<file path="src/rtl/pattern_scan_ctrl.sv">
// pattern_scan_ctrl: sequencing controller for a 4-bit serial pattern detector.
// It accepts a scan command (pattern, overlap mode, frame length) and pulls
// that many bits through a valid/ready handshake. For each bit it flags a
// match, counts the matches (saturating) and pulses done when the frame ends.
// Optional feature: define MATCH_LIMIT_EN to add a match_limit input. A
// nonzero limit ends the scan early, on the match that reaches the limit.
module pattern_scan_ctrl #(
  parameter int LEN_W = 8,
  parameter int CNT_W = 8
) (
  input  logic             clock,
  input  logic             rst_n,
  input  logic             start,
  input  logic [3:0]       pattern,
  input  logic             mode,
  input  logic [LEN_W-1:0] frame_len,
`ifdef MATCH_LIMIT_EN
  input  logic [CNT_W-1:0] match_limit,
`endif
  input  logic             abort,
  input  logic             bit_valid,
  input  logic             bit_in,
  output logic             bit_ready,
  output logic             busy,
  output logic             match_pulse,
  output logic             done,
  output logic [CNT_W-1:0] match_count
);

  typedef enum logic [1:0] {IDLE, SCAN, DONE} state_t;

  state_t           state;
  logic [3:0]       pat_q;
  logic             mode_q;
  logic [LEN_W-1:0] len_q;
  logic [3:0]       history;
  logic [LEN_W-1:0] bit_cnt;
  logic [2:0]       since_cnt;

  logic             accept;
  logic [3:0]       window_next;
  logic [2:0]       since_inc;
  logic             is_match;
  logic [CNT_W-1:0] count_inc;
  logic [LEN_W-1:0] bit_cnt_inc;
  logic             last_bit;
  logic             limit_hit;

`ifdef MATCH_LIMIT_EN
  logic [CNT_W-1:0] limit_q;
`endif

  assign bit_ready = (state == SCAN) && !abort;
  assign busy      = (state != IDLE);

  // Next-value terms for the bit that may be accepted this cycle
  always_comb begin
    accept      = (state == SCAN) && bit_valid && !abort;
    window_next = {history[2:0], bit_in};
    since_inc   = (since_cnt >= 3'd4) ? 3'd4 : since_cnt + 3'd1;
    is_match    = accept && (window_next == pat_q) && (since_inc >= 3'd4);
    count_inc   = (match_count == {CNT_W{1'b1}}) ? match_count : match_count + CNT_W'(1);
    bit_cnt_inc = bit_cnt + LEN_W'(1);
    last_bit    = (bit_cnt_inc == len_q);
`ifdef MATCH_LIMIT_EN
    limit_hit   = is_match && (limit_q != '0) && (count_inc == limit_q);
`else
    limit_hit   = 1'b0;
`endif
  end

  // Controller FSM with its counters, history window and registered pulses
  always_ff @(posedge clock or negedge rst_n) begin
    if (!rst_n) begin
      state       <= IDLE;
      pat_q       <= '0;
      mode_q      <= 1'b0;
      len_q       <= '0;
      history     <= '0;
      bit_cnt     <= '0;
      since_cnt   <= '0;
      match_pulse <= 1'b0;
      done        <= 1'b0;
      match_count <= '0;
`ifdef MATCH_LIMIT_EN
      limit_q     <= '0;
`endif
    end else begin
      match_pulse <= 1'b0;
      done        <= 1'b0;
      case (state)
        IDLE: begin
          if (start) begin
            pat_q       <= pattern;
            mode_q      <= mode;
            len_q       <= frame_len;
`ifdef MATCH_LIMIT_EN
            limit_q     <= match_limit;
`endif
            match_count <= '0;
            bit_cnt     <= '0;
            since_cnt   <= '0;
            if (frame_len == '0) begin
              state <= DONE;
              done  <= 1'b1;
            end else begin
              state <= SCAN;
            end
          end
        end
        SCAN: begin
          if (abort) begin
            state <= IDLE;
          end else if (accept) begin
            history <= window_next;
            bit_cnt <= bit_cnt_inc;
            if (is_match) begin
              match_pulse <= 1'b1;
              match_count <= count_inc;
              since_cnt   <= mode_q ? since_inc : 3'd0;
            end else begin
              since_cnt   <= since_inc;
            end
            if (last_bit || limit_hit) begin
              state <= DONE;
              done  <= 1'b1;
            end
          end
        end
        DONE: begin
          state <= IDLE;
        end
        default: begin
          state <= IDLE;
        end
      endcase
    end
  end

endmodule

</file>
<file path="config.mk">
export PLATFORM = ihp-sg13g2
export DESIGN_NAME = pattern_scan_ctrl
export DESIGN_NICKNAME = d
export VERILOG_FILES = /design/src/rtl/pattern_scan_ctrl.sv
export SDC_FILE = /design/constraint.sdc
export NUM_CORES = 1
export LEC_CHECK = 0
export ABC_AREA = 1
export BUFFER_PORTS_ARGS = -buffer_cell sg13g2_buf_2
export CAP_MARGIN = 20
export CORE_MARGIN = 25
export CORE_UTILIZATION = 25
export CTS_BUF_LIST = sg13g2_buf_16
export CTS_CLUSTER_DIAMETER = 60
export DETAILED_ROUTE_END_ITERATION = 7
export REMOVE_ABC_BUFFERS = 1
export SYNTH_ARGS = -nofsm -noshare
export SYNTH_HDL_FRONTEND = slang
export SYNTH_SLANG_ARGS = --single-unit
</file>
<file path="constraint.sdc">
create_clock -name clock -period 1.4 [get_ports clock]
set_input_delay 0.14 -clock clock [delete_from_list [all_inputs] [get_ports clock]]
set_output_delay 0.14 -clock clock [all_outputs]
set_load 0.03 [all_outputs]
</file>
<file path="ihp-sg13g2_excerpts/config.mk">
# Excerpt of ihp-sg13g2/config.mk
# The design's config.mk overrides what is set with ?=.
export DONT_USE_CELLS += \
sg13g2_lgcp_1 \
sg13g2_sighold \
sg13g2_slgcp_1 \
sg13g2_dfrbp_2
export MIN_ROUTING_LAYER    ?= Metal2
export MAX_ROUTING_LAYER    ?= Metal5
</file>
<file path="ihp-sg13g2_excerpts/tech.lef">
# Excerpt of ihp-sg13g2/lef/sg13g2_tech.lef
LAYER Metal2
  TYPE ROUTING ;
  DIRECTION VERTICAL ;
  PITCH 0.48 ;
  WIDTH 0.20 ;
END Metal2
LAYER Metal3
  TYPE ROUTING ;
  DIRECTION HORIZONTAL ;
  PITCH 0.42 ;
  WIDTH 0.20 ;
END Metal3
LAYER Metal4
  TYPE ROUTING ;
  DIRECTION VERTICAL ;
  PITCH 0.48 ;
  WIDTH 0.20 ;
END Metal4
LAYER Metal5
  TYPE ROUTING ;
  DIRECTION HORIZONTAL ;
  PITCH 0.42 ;
  WIDTH 0.20 ;
END Metal5
# Excerpt of ihp-sg13g2/lef/sg13g2_stdcell.lef
SITE CoreSite
  CLASS CORE ;
  SIZE 0.48 BY 3.78 ;
END CoreSite
</file>
<file path="ihp-sg13g2_excerpts/setRC.tcl">
# Excerpt of ihp-sg13g2/setRC.tcl
# Resistance in kohm and capacitance in pF, per um of wire. Final timing uses extracted values instead.
set_layer_rc -layer Metal2 -resistance 2.53519E-03 -capacitance 1.69121E-04
set_layer_rc -layer Metal3 -resistance 1.54329E-03 -capacitance 1.82832E-04
set_layer_rc -layer Metal4 -resistance 6.31424E-04 -capacitance 1.66454E-04
set_layer_rc -layer Metal5 -resistance 6.84051E-04 -capacitance 8.57431E-05
set_wire_rc -signal -resistance 2.07259E-03 -capacitance 1.73072E-04
set_wire_rc -clock -resistance 2.48603E-03 -capacitance 1.44812E-04
</file>
<file path="ihp-sg13g2_excerpts/cells.lib">
/* Excerpt of the cell library that the flow read, with its values unchanged. Cells: for some kinds
   of gate, the type with the most total area after synthesis (run 1). Some cells of the worst setup
   path after synthesis (run 1) are included. Delay tables are given for some arcs of that path. The
   other tables are samples, cut to their first index points. Everything else is left out. */
/* ihp-sg13g2/lib/sg13g2_stdcell_typ_1p20V_25C.lib */
library (sg13g2_stdcell_typ_1p20V_25C) {
  delay_model : table_lookup;
  capacitive_load_unit (1,pf);
  leakage_power_unit : "1pW";
  time_unit : "1ns";
  voltage_unit : "1V";
  input_threshold_pct_fall : 50;
  input_threshold_pct_rise : 50;
  nom_temperature : 25;
  nom_voltage : 1.2;
  output_threshold_pct_fall : 50;
  output_threshold_pct_rise : 50;
  slew_lower_threshold_pct_fall : 20;
  slew_lower_threshold_pct_rise : 20;
  slew_upper_threshold_pct_fall : 80;
  slew_upper_threshold_pct_rise : 80;
  operating_conditions (sg13g2_stdcell_typ_1p20V_25C) {
    process : 1;
    temperature : 25;
    voltage : 1.2;
  }
  lu_table_template (TIMING_DELAY_7x7ds1) {
    variable_1 : input_net_transition;
    variable_2 : total_output_net_capacitance;
  }
  power_lut_template (passive_POWER_7x1ds1) {
    variable_1 : input_transition_time;
  }
  cell (sg13g2_dfrbpq_1) {
    area : 48.9888;
    cell_leakage_power : 510.516;
    pin (Q) {
      direction : "output";
      function : "IQ";
      max_capacitance : 0.3;
      timing () {
        related_pin : "CLK";
        timing_sense : non_unate;
        timing_type : rising_edge;
        cell_rise (TIMING_DELAY_7x7ds1) {
          index_1 ("0.0186, 0.0966, 0.174, 0.3294, 0.6408, 1.263, 2.5074");
          index_2 ("0.001, 0.0234, 0.039, 0.0648, 0.108, 0.18, 0.3");
          values ( \
            "0.156312, 0.221556, 0.264872, 0.336742, 0.456284, 0.655461, 0.98727", \
            "0.193883, 0.259702, 0.303134, 0.374646, 0.494267, 0.693571, 1.02603", \
            "0.219552, 0.28525, 0.328671, 0.400172, 0.519756, 0.718981, 1.05283", \
            "0.258003, 0.323679, 0.367198, 0.438686, 0.558207, 0.75734, 1.0894", \
            "0.313349, 0.378983, 0.422406, 0.494019, 0.613563, 0.812697, 1.14462", \
            "0.389671, 0.455303, 0.498808, 0.570266, 0.689911, 0.889149, 1.22102", \
            "0.492522, 0.55849, 0.601935, 0.673454, 0.793027, 0.992345, 1.32417" \
          );
        }
      }
    }
    pin (CLK) {
      direction : "input";
      capacitance : 0.00276968;
      internal_power () {
        rise_power (passive_POWER_7x1ds1) {
          index_1 ("0.0186, 0.0966");
          values ( \
            "0.0110468, 0.0106605" \
          );
        }
      }
    }
    pin (D) {
      direction : "input";
      capacitance : 0.00141962;
    }
    pin (RESET_B) {
      direction : "input";
      capacitance : 0.00508666;
    }
    ff (IQ,IQN) {
      clear : "RESET_B'";
      clocked_on : "CLK";
      next_state : "D";
    }
  }
  cell (sg13g2_nand2_1) {
    area : 7.2576;
    cell_leakage_power : 81.2456;
    pin (Y) {
      direction : "output";
      function : "!(A*B)";
      max_capacitance : 0.3;
    }
    pin (A) {
      direction : "input";
      capacitance : 0.00288593;
    }
    pin (B) {
      direction : "input";
      capacitance : 0.00297812;
    }
  }
  cell (sg13g2_nand2_2) {
    area : 10.8864;
    pin (Y) {
      direction : "output";
      function : "!(A*B)";
      max_capacitance : 0.6;
      timing () {
        related_pin : "A";
        timing_sense : negative_unate;
        timing_type : combinational;
        cell_rise (TIMING_DELAY_7x7ds1) {
          index_1 ("0.0186, 0.0966, 0.174, 0.3294, 0.6408, 1.263, 2.5074");
          index_2 ("0.001, 0.0468, 0.078, 0.1296, 0.216, 0.36, 0.6");
          values ( \
            "0.0204448, 0.0866931, 0.130066, 0.201709, 0.321519, 0.521535, 0.854174", \
            "0.0389719, 0.129352, 0.17423, 0.246253, 0.366263, 0.566894, 0.898911", \
            "0.0479238, 0.162963, 0.213153, 0.287989, 0.408361, 0.608127, 0.94122", \
            "0.0586559, 0.215349, 0.278572, 0.365618, 0.493871, 0.696396, 1.0294", \
            "0.0700427, 0.290943, 0.376267, 0.490198, 0.644725, 0.866484, 1.20814", \
            "0.0791267, 0.387389, 0.510154, 0.665455, 0.870482, 1.14542, 1.53377", \
            "0.0791996, 0.503868, 0.678895, 0.90381, 1.19155, 1.56492, 2.05927" \
          );
        }
      }
    }
    pin (A) {
      direction : "input";
      capacitance : 0.00559162;
    }
    pin (B) {
      direction : "input";
      capacitance : 0.00571313;
    }
  }
  cell (sg13g2_o21ai_1) {
    area : 9.072;
    cell_leakage_power : 126.64;
    pin (Y) {
      direction : "output";
      function : "!((A1+A2)*B1)";
      max_capacitance : 0.3;
    }
    pin (A1) {
      direction : "input";
      capacitance : 0.00337155;
    }
    pin (A2) {
      direction : "input";
      capacitance : 0.0033406;
    }
    pin (B1) {
      direction : "input";
      capacitance : 0.00320963;
    }
  }
}
</file>
After elaboration in Yosys (flattened, before gate mapping)
Cells that the tools add are included.
Widths: inputs -> output; s select.
- add/sub/neg operators: 3
- eq/ne operators: 11
- bitwise logic cells: 1
- magnitude comparators: 2
- reductions and logical operators: 15
- mux-type cells: 32
- operator list (cell ; count):
    $mux 8 ; 7
    $pmux 8 s2 ; 2
    $mux 3 ; 6
    $add 8x1->8 const B ; 2
    $mux 2 ; 5
    $ne 2x2->1 const B ; 5
    $mux 1 ; 9
    $eq 8x8->1 ; 1
    $eq 8x8->1 const B ; 1
    $logic_not 8->1 ; 1
    $ge 3x3->1 const B ; 2
    $ne 3x3->1 const B ; 2
    $pmux 3 s2 ; 1
    $reduce_and 3->1 ; 2
    $reduce_and 6->1 ; 1
    $logic_and 1x1->1 ; 5
    $eq 4x4->1 ; 1
    $pmux 2 s2 ; 1
    $reduce_and 4->1 ; 1
    $reduce_bool 2->1 ; 2
    $add 3x1->3 const B ; 1
    $eq 2x1->1 const B ; 1
    $logic_not 2->1 ; 1
    $pmux 1 s2 ; 1
    other kinds (3) ; 3
- input port bits: 19
- word-level logic and storage cells: 74
- bits in registers: 39
- output and inout port bits: 12

Longest topological paths before layout
Gate-level depths: netlist (run 1).
- depth after elaboration: 9
- depth in mapped cells: 13
- mapped depth without buffers: 13

Worst setup path before layout (run 1)
No wires, ideal clock.
- kind: register to register
- start: reg match_count[0]
- end: reg match_count[1]
- buffers on the path: 1
- cell stages (with the launch flop): 14
- clock period less this slack: 1.370 ns
- setup time: 0.128 ns
- path slack: 0.030 ns
- required time: 1.272 ns
- data arrival time: 1.242 ns
- cell sequence: dfrbpq_1 nand2_1 nor2b_1 nand2_1 nor2b_2 nand2_1 nor2b_2 nand2_1 nand2_1 nand2_1 nand2_2 buf_8 nand2_1 o21ai_1
- word-level cells in the longest chain between the ends: 6
- elaborated cells on any way between the ends: 9
- classes of those cells: add/sub: 1; eq/ne: 2; mux: 5; reduce/logical: 1
- RTL lines (item ; line ; source):
    start: declaration ; 27 ; output logic [CNT_W-1:0] match_count
    start signal: assignment ; 119 ; match_count <= count_inc;
    $add 8x1->8 ; 62 ; count_inc = (match_count == {CNT_W{1'b1}}) ? match_count : match_count + CNT_W'(1);
    $mux 8 ; 62 ;
    $mux 8 ; 117 ; if (is_match) begin
    $mux 8 ; 114 ; end else if (accept) begin
    $mux 8 ; 112 ; if (abort) begin
    $pmux 8 s2 ; 91 ; case (state)
Several ways; a longest one is shown, not always the timed one. The select of a mux whose other input is x is not followed.
A chain may end at the register's enable or synchronous reset.

Final worst setup path (run 1)
- start: reg match_count[1]
- end: reg match_count[6]
Same word-level chain as after synthesis.

Cells and area after synthesis (run 1), for the excerpt's cell types
- instances and area (cell type ; count ; area of all instances (sq um)):
    dfrbpq_1 ; 39 ; 1910.6
    nand2_1 ; 52 ; 377.4
    o21ai_1 ; 22 ; 199.6
    nand2_2 ; 1 ; 10.9
    types not in the excerpt (20) ; 106 ; 1046.9
    total ; 220 ; 3545.3

Cell delays on the worst setup path before layout (run 1)
No wires, ideal clock.
- kind: register to register
- launch clock arrival: 0.0000 ns
- arcs (cell type ; arc ; transitions ; slew at the input (ns) ; load (pF) ; arc delay (ns) ; arrival at the output (ns)):
    dfrbpq_1 ; CLK -> Q ; rise -> rise ; 0.0000 ; 0.0437 ; 0.2690 ; 0.2690
    nand2_1 ; A -> Y ; rise -> fall ; 0.1846 ; 0.0057 ; 0.0960 ; 0.3650
    nor2b_1 ; A -> Y ; fall -> rise ; 0.0727 ; 0.0094 ; 0.1044 ; 0.4694
    nand2_1 ; A -> Y ; rise -> fall ; 0.1031 ; 0.0112 ; 0.1064 ; 0.5757
    nor2b_2 ; A -> Y ; fall -> rise ; 0.0906 ; 0.0089 ; 0.0756 ; 0.6513
    nand2_1 ; A -> Y ; rise -> fall ; 0.0669 ; 0.0113 ; 0.0929 ; 0.7443
    nor2b_2 ; A -> Y ; fall -> rise ; 0.0911 ; 0.0087 ; 0.0751 ; 0.8193
    nand2_1 ; A -> Y ; rise -> fall ; 0.0662 ; 0.0058 ; 0.0665 ; 0.8858
    nand2_1 ; B -> Y ; fall -> rise ; 0.0621 ; 0.0059 ; 0.0569 ; 0.9427
    nand2_1 ; A -> Y ; rise -> fall ; 0.0454 ; 0.0055 ; 0.0582 ; 1.0009
    nand2_2 ; A -> Y ; fall -> rise ; 0.0594 ; 0.0234 ; 0.0686 ; 1.0695
    buf_8 ; A -> X ; rise -> rise ; 0.0672 ; 0.0328 ; 0.0920 ; 1.1615
    nand2_1 ; A -> Y ; rise -> fall ; 0.0318 ; 0.0031 ; 0.0432 ; 1.2047
    o21ai_1 ; B1 -> Y ; fall -> rise ; 0.0494 ; 0.0014 ; 0.0372 ; 1.2418
- data arrival time: 1.2418 ns
- required time: 1.2717 ns
- path slack: 0.0299 ns

==> metrics, run 1 <==
result of the run=finished clean; post-route ant nets=0; beginning of the worst register-to-register path=match_count[1]; CP Launch Type=flip-flop; post-synthesis sequential element count=39; xor/xnor share of the synthesized area=3.28%; CTS Hold Buffers Added=0; Pwr Total=4.06 mW; via count of the first global-routing pass=1613; reported leakage power=617 nW; global-route wire length before repair=9900 um; Post-layout nets=296; DR vias=1518; worst reg2reg setup slack=0.15 ns; routed wire length=6190 um; ratio of routed vias to standard cells=5.50; top library cells by usage in the layout, fill and taps aside=nand2_1 (51), dfrbpq_1 (38), buf_2 (33), o21ai_1 (22), inv_1 (19); number of instances in the synthesized netlist=220; final-layout worst hold slack=0.161 ns; worst-case setup margin in the final layout=0.148 ns; overall die area=0.0286 sq mm; endpoints failing hold=0; syn avg cell area=16.1 sq um; first drt pass iteration count=4; sequential share of the synthesized area=53.9%; Compound-Gate Fraction of Synth Area=9.31%; Final Critical Period=1.25 ns; All-Layer GR Usage=3.18%; initial core utilization=25.5%; Max Clock Freq=0.799 GHz; number of tap cells inserted=0; path type of the worst min-delay path=in -> reg; Cell Count, Final, Fillers Out=276; std cell rows=31; floorplan die width=169 um; placer congestion estimate=0.485; count of buffers inserted at the top-level ports=30; synthesis-to-finish area growth=23.2%; Clock Pin Slew Worst Setup and Hold Paths=0.02 ns; share of cell area taken by muxes after synthesis=5.12%; Worst Hold Path EP=len_q[1]; I/O pin count=31; TritonCTS sink count=39; number of max-fanout violations in the final report=0; drt drc=0; buffers from clock root to sink, at most=2; simple-gate share of the synthesized area=24.4%; Hold Crit Start=frame_len[1]; endpoint class of the critical path=flip-flop; worst slew margin relative to its limit=87.2%; endpoint required time on the critical path=1.43 ns; Synth cell types=24; mean routed wirelength per cell=22.4 um; most common cell after layout, fill and taps aside=nand2_1; CTS HTree Levels=3; Crit path arrival time=1.28 ns; area of the mapped netlist=0.00355 sq mm; cell depth of the worst min-delay path=3; die extent in y=169 um; slew of the pin with the lowest slew margin=0.321 ns; worst setup timing slack at the placement stage=0.0806 ns; power per standard cell area=928 mW/mm^2; TritonCTS clock tree=built; largest net degree at the start of global routing=9; max-cap violations=0; later-pin clock latency in the skew report=0.16 ns; capture point of the worst reg-to-reg path=match_count[6]; critical path start-end classification=reg -> reg; VDD IR-drop max=7860 uV; Yosys warning count=1; drt initial violations=48; antenna violations before repair=0; clock root buffer master=buf_16; dominant combinational cell family by area after synthesis=simple AND/OR/NAND/NOR gates; core area=0.0139 sq mm; total overflow reported by the global router=0; # setup viols final=0; placed wire-length estimate=5030 um; crit-path max FO=7; Max Transition Viols Final=0; worst-case clock skew=0.00506 ns; clock buffer count from CTS=9; fraction of layout instances using a drive strength above 1=19.6%; instance count after placement with tap cells included=265; RSZ-0062 raised after global routing=yes; Worst Reg2Reg Path Length in Cells=13; Antenna Cells=0; period utilisation layout=89.4%
==> flip-flops by register name, indices dropped and copies added, names as in the netlist <==
register and count:
len_q 8, done 1, match_pulse 1, since_cnt 3, history 3, mode_q 1, match_count 8, state 2
bit_cnt 8, pat_q 4
==> per-stage QoR <==
| stage | instance area (sq um) | util, % | setup TNS, ns |
|---|---|---|---|
| 3_5_place_dp | 3930 | 28.3 | 0 |
| 6_report | 4370 | 31.4 | 0 |
| 3_3_place_gp | 3930 | 28.3 | 0 |
| 4_1_cts | 4350 | 31.3 | 0 |
| 5_1_grt | 4370 | 31.4 | -0.0146 |
| 2_1_floorplan | 3500 | - | 0 |
==> routing by layer <==
layer / track usage [%] / wire [um] / up-vias
Metal1: - / - / 865
Metal2: 7.57 / 3280 / 645
Metal3: 5.38 / 2890 / 8
Metal4: 0 / 24 / 0
Metal5: 0 / 0 / -
==> final cells by class <==
type                       instances  area [sq um]
clock buffer                       9           408
clock inverter                     1          5.44
fill                             934          9520
inverter                          18          98.0
multi-input combinational        159          1500
sequential                        39          1910
timing repair buffer              50           446
==> Yosys cell counts <==
cell / n / area share, %
a21o_1: 1 / 0.36
a21oi_1: 13 / 3.3
buf_1: 3 / 0.61
buf_8: 1 / 0.67
dfrbpq_1: 39 / 54
inv_1: 18 / 2.8
mux2_1: 10 / 5.1
nand2_1: 52 / 11
nand2_2: 1 / 0.31
nand2b_1: 10 / 2.6
nand2b_2: 1 / 0.41
nand3_1: 10 / 2.6
nand3b_1: 1 / 0.36
nand4_1: 3 / 0.92
nor2_1: 16 / 3.3
nor2_2: 2 / 0.61
nor2b_1: 1 / 0.26
nor2b_2: 3 / 1.1
nor3_1: 1 / 0.26
nor4_1: 2 / 0.61
o21ai_1: 22 / 5.6
or2_1: 2 / 0.51
xnor2_1: 6 / 2.5
xor2_1: 2 / 0.82
==> how the worst max path moves through the flow <==
stage | cells after the start | start | end
finish | 13 | match_count[1] | match_count[6]
global route | 11 | bit_cnt[0] | state[0]
CTS | 11 | state[0] | match_count[3]
detailed placement | 11 | state[0] | match_count[2]
global placement | 11 | state[0] | match_count[2]
floorplan | 10 | state[0] | match_count[2]
==> cell families (layout without fill, tap and decap cells) <==
| group | count (synthesis) | after routing |
|---|---|---|
| simple gates | 105 | 105 |
| flops | 39 | 39 |
| compound gates | 36 | 36 |
| buf+inv | 22 | 78 |
| mux | 10 | 10 |
| xor+xnor | 8 | 8 |
==> power breakdown <==
group | total [mW] | internal [mW] | switching, mW
Clock | 1.28 | 0.934 | 0.350
Sequential | 2.06 | 1.93 | 0.132
Combinational | 0.708 | 0.331 | 0.378
Total | 4.06 | 3.20 | 0.859
==> timing repair <==
action	CTS	global route
setup endpoints to repair	0	8
setup buffers	0	1
resized for setup	0	3
hold endpoints to repair	0	0
==> critical path, cell delays in order, from the launching register on <==
cell and delay (ns):
dfrbpq_1 0.17, nand2_1 0.07, nor2b_1 0.08, nand2_1 0.09
nor2b_2 0.09, nand2_2 0.08, nor2b_2 0.08, nand2_1 0.08
nand2_1 0.06, nand2_1 0.07, nand2_2 0.05, buf_4 0.11
nand2_1 0.05, o21ai_1 0.04
Note: power is estimated with default switching activity, not from simulation.
==> run 2: changes to the inputs <==
Settings changed: CORE_UTILIZATION 25 to 40.
==> metrics, run 2 (synthesis gave the netlist of run 1 again) <==
endpoint required time on the critical path=1.43 ns (about the same); max-cap violations=0 (unchanged); routed wire length=6200 um (+0.15%); path type of the worst min-delay path=in -> reg; I/O pin count=31 (unchanged); Worst Reg2Reg Path Length in Cells=13 (unchanged); placer congestion estimate=0.475 (-1.9%); crit-path max FO=8 (+1); placed wire-length estimate=4870 um (-3.1%); drt drc=0 (unchanged); antenna violations before repair=0 (unchanged); TritonCTS clock tree=built; Antenna Cells=0 (unchanged); period utilisation layout=89.8% (+0.35 points); Hold Crit Start=pattern[2]; mean routed wirelength per cell=22.6 um (+0.51%); cell depth of the worst min-delay path=2 (-1); Post-layout nets=295 (-0.34%); total overflow reported by the global router=0 (unchanged); CTS HTree Levels=3 (unchanged); post-route ant nets=0 (unchanged); All-Layer GR Usage=4.37% (+1.2 points); drt initial violations=111 (+130%); capture point of the worst reg-to-reg path=match_count[5]; top layer reached by signal wires=Metal4; worst slew margin relative to its limit=86.7% (-0.46 points); CTS Hold Buffers Added=0 (unchanged); largest net degree at the start of global routing=9 (unchanged); reported leakage power=282 nW (-54%); CP Launch Type=flip-flop; DR vias=1581 (+4.2%); core area=0.00849 sq mm (-39%); die extent in y=144 um (-15%); count of buffers inserted at the top-level ports=30 (unchanged); worst-case clock skew=0.00530 ns (+0.000242 ns); std cell rows=24 (-23%); final design utilization=51.5% (+20 points); buffers from clock root to sink, at most=2 (unchanged); power per standard cell area=932 mW/mm^2 (+0.41%); ratio of routed vias to standard cells=5.75 (+4.5%); Max Clock Freq=0.796 GHz (-0.39%); clock root buffer master=buf_16; number of max-fanout violations in the final report=0 (unchanged); later-pin clock latency in the skew report=0.16 ns (about the same); TritonCTS sink count=39 (unchanged); cell area after layout=0.00437 sq mm (about the same); beginning of the worst register-to-register path=match_count[1]; floorplan die width=144 um (-15%); global-route wire length before repair=10100 um (+1.8%); Cell Count, Final, Fillers Out=275 (-0.36%); top library cells by usage in the layout, fill and taps aside=nand2_1 (49), dfrbpq_1 (38), buf_2 (30), o21ai_1 (22), inv_1 (19); result of the run=finished clean; Max Transition Viols Final=0 (unchanged); Final Critical Period=1.26 ns (+0.00488 ns); worst-case setup margin in the final layout=0.143 ns (-0.00488 ns); Metal4 wire len=133 um (+450%); endpoints failing hold=0 (unchanged); routed wire length on Metal3=2790 um (-3.5%); instance count after placement with tap cells included=262 (-1.1%); area after detailed placement=0.00390 sq mm (-0.69%); Crit path arrival time=1.29 ns (about the same); fraction of layout instances using a drive strength above 1=19.3% (-0.29 points); worst setup timing slack at the placement stage=0.0584 ns (-0.0222 ns); endpoint class of the critical path=flip-flop; overall die area=0.0208 sq mm (-27%); critical path start-end classification=reg -> reg; Worst Hold Path EP=pat_q[2]; synthesis-to-finish area growth=23.3% (about the same); worst reg2reg setup slack=0.14 ns (about the same); most common cell after layout, fill and taps aside=nand2_1; number of tap cells inserted=0 (unchanged); clock buffer count from CTS=9 (unchanged); slew of the pin with the lowest slew margin=0.333 ns (+0.0116 ns); VDD IR-drop max=6080 uV (-23%); initial core utilization=41.8% (+16 points); largest registers=bit_cnt (8), len_q (8), match_count (8); Clock Pin Slew Worst Setup and Hold Paths=0.02 ns (about the same); first drt pass iteration count=4 (unchanged); # setup viols final=0 (unchanged); Metal2 Wirelength=3280 um (unchanged); via count of the first global-routing pass=1676 (+3.9%)
## run 2: area by class of cell
type / count / area [sq um]
inverters: 18 / 98.0
flip-flops and latches: 39 / 1910
clock inverters: 1 / 5.44
clock buffers: 9 / 408
repair buffers: 49 / 443
fillers: 505 / 4120
multi-input cells: 159 / 1510
## run 2: layer usage
| layer | track usage (%) | vias to the layer above |
|---|---|---|
| Metal1 | - | 860 |
| Metal4 | 0 | 0 |
| Metal2 | 10.7 | 697 |
| Metal5 | 0 | - |
| Metal3 | 7.16 | 24 |
## run 2: how the worst max path moves through the flow
stage / slack [ns] / end / startpoint / cells past startpoint
final: 0.14 / match_count[5] / match_count[1] / 13
after global routing: -0.01 / match_count[5] / match_count[0] / 13
after CTS: 0.04 / match_count[5] / match_count[1] / 13
after detailed placement: 0.06 / state[0] / bit_cnt[0] / 11
after global placement: 0.06 / state[0] / bit_cnt[0] / 11
after floorplan: 0.04 / match_count[2] / state[0] / 10
## run 2: power breakdown
group / switching, mW / internal [mW] / total [mW]
Sequential: 0.133 / 1.93 / 2.07
Clock: 0.350 / 0.934 / 1.28
Combinational: 0.388 / 0.339 / 0.727
Total: 0.871 / 3.20 / 4.08
## run 2: critical path, stage by stage, from the launching register on
cell      delay (ns)
dfrbpq_1        0.17
nand2_1         0.08
nor2b_1         0.10
nand2_2         0.08
nor2b_2         0.10
nand2_2         0.07
nor2b_2         0.07
nand2_1         0.08
nand2_1         0.07
nand2_1         0.06
nand2_2         0.06
buf_8           0.09
nand2_1         0.05
o21ai_1         0.04
## run 2: timing repair
action                     4_1_cts  5_1_grt
setup buffers                    0        3
hold endpoints to repair         0        0
setup endpoints to repair        0        7
resized for setup                0        5
## run 2: metrics by stage
stage	power [mW]	setup TNS [ns]	hold WS, ns
after floorplan	2.54	0	0.237
after global placement	2.77	0	0.277
after detailed placement	2.78	0	0.282
after CTS	4.08	0	0.159
after global routing	4.27	-0.0164	0.159
final	4.08	0	0.171
==> run 3: changes to the inputs <==
==> constraint.sdc (replaced) <==
create_clock -name clock -period 1.4 [get_ports clock]
set_input_delay 0 -clock clock [delete_from_list [all_inputs] [get_ports clock]]
set_output_delay 0 -clock clock [all_outputs]
set_load 0.03 [all_outputs]
==> metrics, run 3 (synthesis gave the netlist of run 1 again) <==
Metal4 wire len=58 um (-56%); number of max-fanout violations in the final report=0 (unchanged); placed wire-length estimate=4680 um (-4.0%); # setup viols final=0 (unchanged); endpoints failing hold=0 (unchanged); switching power=0.882 mW (+1.2%); portion of total power attributed to the clock network=31.4% (about the same); beginning of the worst register-to-register path=bit_cnt[0]; routed wire length=6080 um (-2.0%); drt drc=0 (unchanged); Metal2 Wirelength=3340 um (+1.6%); ratio of routed vias to standard cells=5.55 (-3.5%); largest registers=bit_cnt (8), len_q (8), match_count (8); Worst Hold Path EP=len_q[1]; I/O pin count=31 (unchanged); setup TNS=0 ns (unchanged); result of the run=finished clean; critical path start-end classification=reg -> reg; count of buffers inserted at the top-level ports=30 (unchanged); CP Launch Type=flip-flop; Hold Crit Start=frame_len[1]; slew of the pin with the lowest slew margin=0.294 ns (-0.0393 ns); first drt pass iteration count=4 (unchanged); initial core utilization=41.8% (unchanged); routed wire length on Metal3=2680 um (-3.7%); placer congestion estimate=0.475 (-0.13%); Post-layout nets=298 (+1.0%); TritonCTS clock tree=built; Clock Pin Slew Worst Setup and Hold Paths=0.02 ns (about the same); later-pin clock latency in the skew report=0.16 ns (about the same); path type of the worst min-delay path=in -> reg; cell depth of the worst min-delay path=3 (+1); floorplan die width=144 um (unchanged); buffers from clock root to sink, at most=2 (unchanged); combinational power share=18.3% (+0.5 points); antenna violations before repair=0 (unchanged); CTS HTree Levels=3 (unchanged); endpoint class of the critical path=flip-flop; core area=0.00849 sq mm (unchanged); worst setup timing slack at the placement stage=0.0466 ns (-0.0118 ns); switch share=21.5% (+0.13 points); DR vias=1542 (-2.5%); Max Clock Freq=0.786 GHz (-1.3%); design internal power=3.22 mW (+0.37%); std cell rows=24 (unchanged); clock buffer count from CTS=9 (unchanged); overall die area=0.0208 sq mm (unchanged); via count of the first global-routing pass=1653 (-1.4%); top library cells by usage in the layout, fill and taps aside=nand2_1 (49), dfrbpq_1 (37), buf_2 (35), o21ai_1 (22), inv_1 (19); period utilisation layout=90.9% (+1.2 points); number of tap cells inserted=0 (unchanged); TritonCTS sink count=39 (unchanged); worst-case clock skew=0.00162 ns (-0.00369 ns); Crit path arrival time=1.31 ns (+0.02 ns); clock root buffer master=buf_16; power per standard cell area=930 mW/mm^2 (-0.28%); largest net degree at the start of global routing=9 (unchanged); Max Transition Viols Final=0 (unchanged); drt initial violations=167 (+50%); fraction of layout instances using a drive strength above 1=21.6% (+2.3 points); capture point of the worst reg-to-reg path=state[0]; endpoint required time on the critical path=1.44 ns (about the same); synthesis-to-finish area growth=24.4%; max-cap violations=0 (unchanged); RSZ-0062 raised after global routing=no; die extent in y=144 um (unchanged); worst-case setup margin in the final layout=0.127 ns (-0.0162 ns); post-route ant nets=0 (unchanged); final design utilization=51.9% (+0.43 points); global-route wire length before repair=9850 um (-2.3%); VDD IR-drop max=8730 uV (+44%); Antenna Cells=0 (unchanged); mean routed wirelength per cell=21.9 um (-3.1%); crit-path max FO=5 (-3); worst reg2reg setup slack=0.13 ns (-0.02 ns); most common cell after layout, fill and taps aside=nand2_1; Final Critical Period=1.27 ns (+0.0162 ns); CTS Hold Buffers Added=0 (unchanged); reported leakage power=279 nW (-0.96%); share of total power in sequential cells=50.3% (-0.4 points); All-Layer GR Usage=4.20% (-0.17 points); worst slew margin relative to its limit=88.3% (+1.6 points); total overflow reported by the global router=0 (unchanged); Worst Reg2Reg Path Length in Cells=9 (-4)
run 3: layout make-up:
class	count	area (sq um)
inverter	18	98.0
timing repair buffer	52	474
sequential	39	1910
multi-input combinational	159	1510
fill	499	4080
clock inverter	1	5.44
clock buffer	9	408
run 3: worst max-delay path, cell delays in order (launching register included):
cell and delay (ns):
dfrbpq_2 0.20, nand3_1 0.18, nor2_2 0.12, nand4_1 0.11
buf_2 0.12, xnor2_1 0.11, xnor2_1 0.12, nand2_1 0.09
nand2_1 0.04, nand2_1 0.04
run 3: through the flow:
step	hold slack (ns)	cell area (sq um)	power, mW	std cells
after floorplan	0.0970	3500	2.54	216
after global placement	0.186	3920	2.77	263
after detailed placement	0.186	3920	2.78	263
after CTS	0.0107	4330	4.09	273
after global routing	0.0242	4410	4.29	278
final	0.0253	4410	4.10	278
run 3: power groups by stage:
| stage | Clock (mW) | Sequential [mW] | Combinational, mW |
|---|---|---|---|
| 3_3_place_gp | 0 | 2.07 | 0.703 |
| 2_1_floorplan | 0 | 2.06 | 0.479 |
| 6_report | 1.29 | 2.06 | 0.749 |
| 3_5_place_dp | 0 | 2.08 | 0.708 |
| 5_1_grt | 1.35 | 2.09 | 0.855 |
| 4_1_cts | 1.31 | 2.06 | 0.717 |
run 3: worst max-delay path by stage:
stage	to	cells after the start	from
after floorplan	match_count[2]	10	state[0]
after global placement	state[0]	11	bit_cnt[0]
after detailed placement	state[0]	11	bit_cnt[0]
after CTS	state[0]	11	bit_cnt[0]
after global routing	state[0]	10	bit_cnt[0]
final	state[0]	9	bit_cnt[0]
run 3: repair_timing:
action                     CTS  global route
setup buffers                0             5
setup endpoints to repair    0             7
resized for setup            0             7
run 3: routing by layer:
metal   global-route usage (%)  share of wire [%]  vias to the layer above
Metal1                       -                  -                      863
Metal2                    10.6                 55                      668
Metal3                    6.62                 44                       11
Metal4                       0               0.95                        0
Metal5                       0                  0                        -
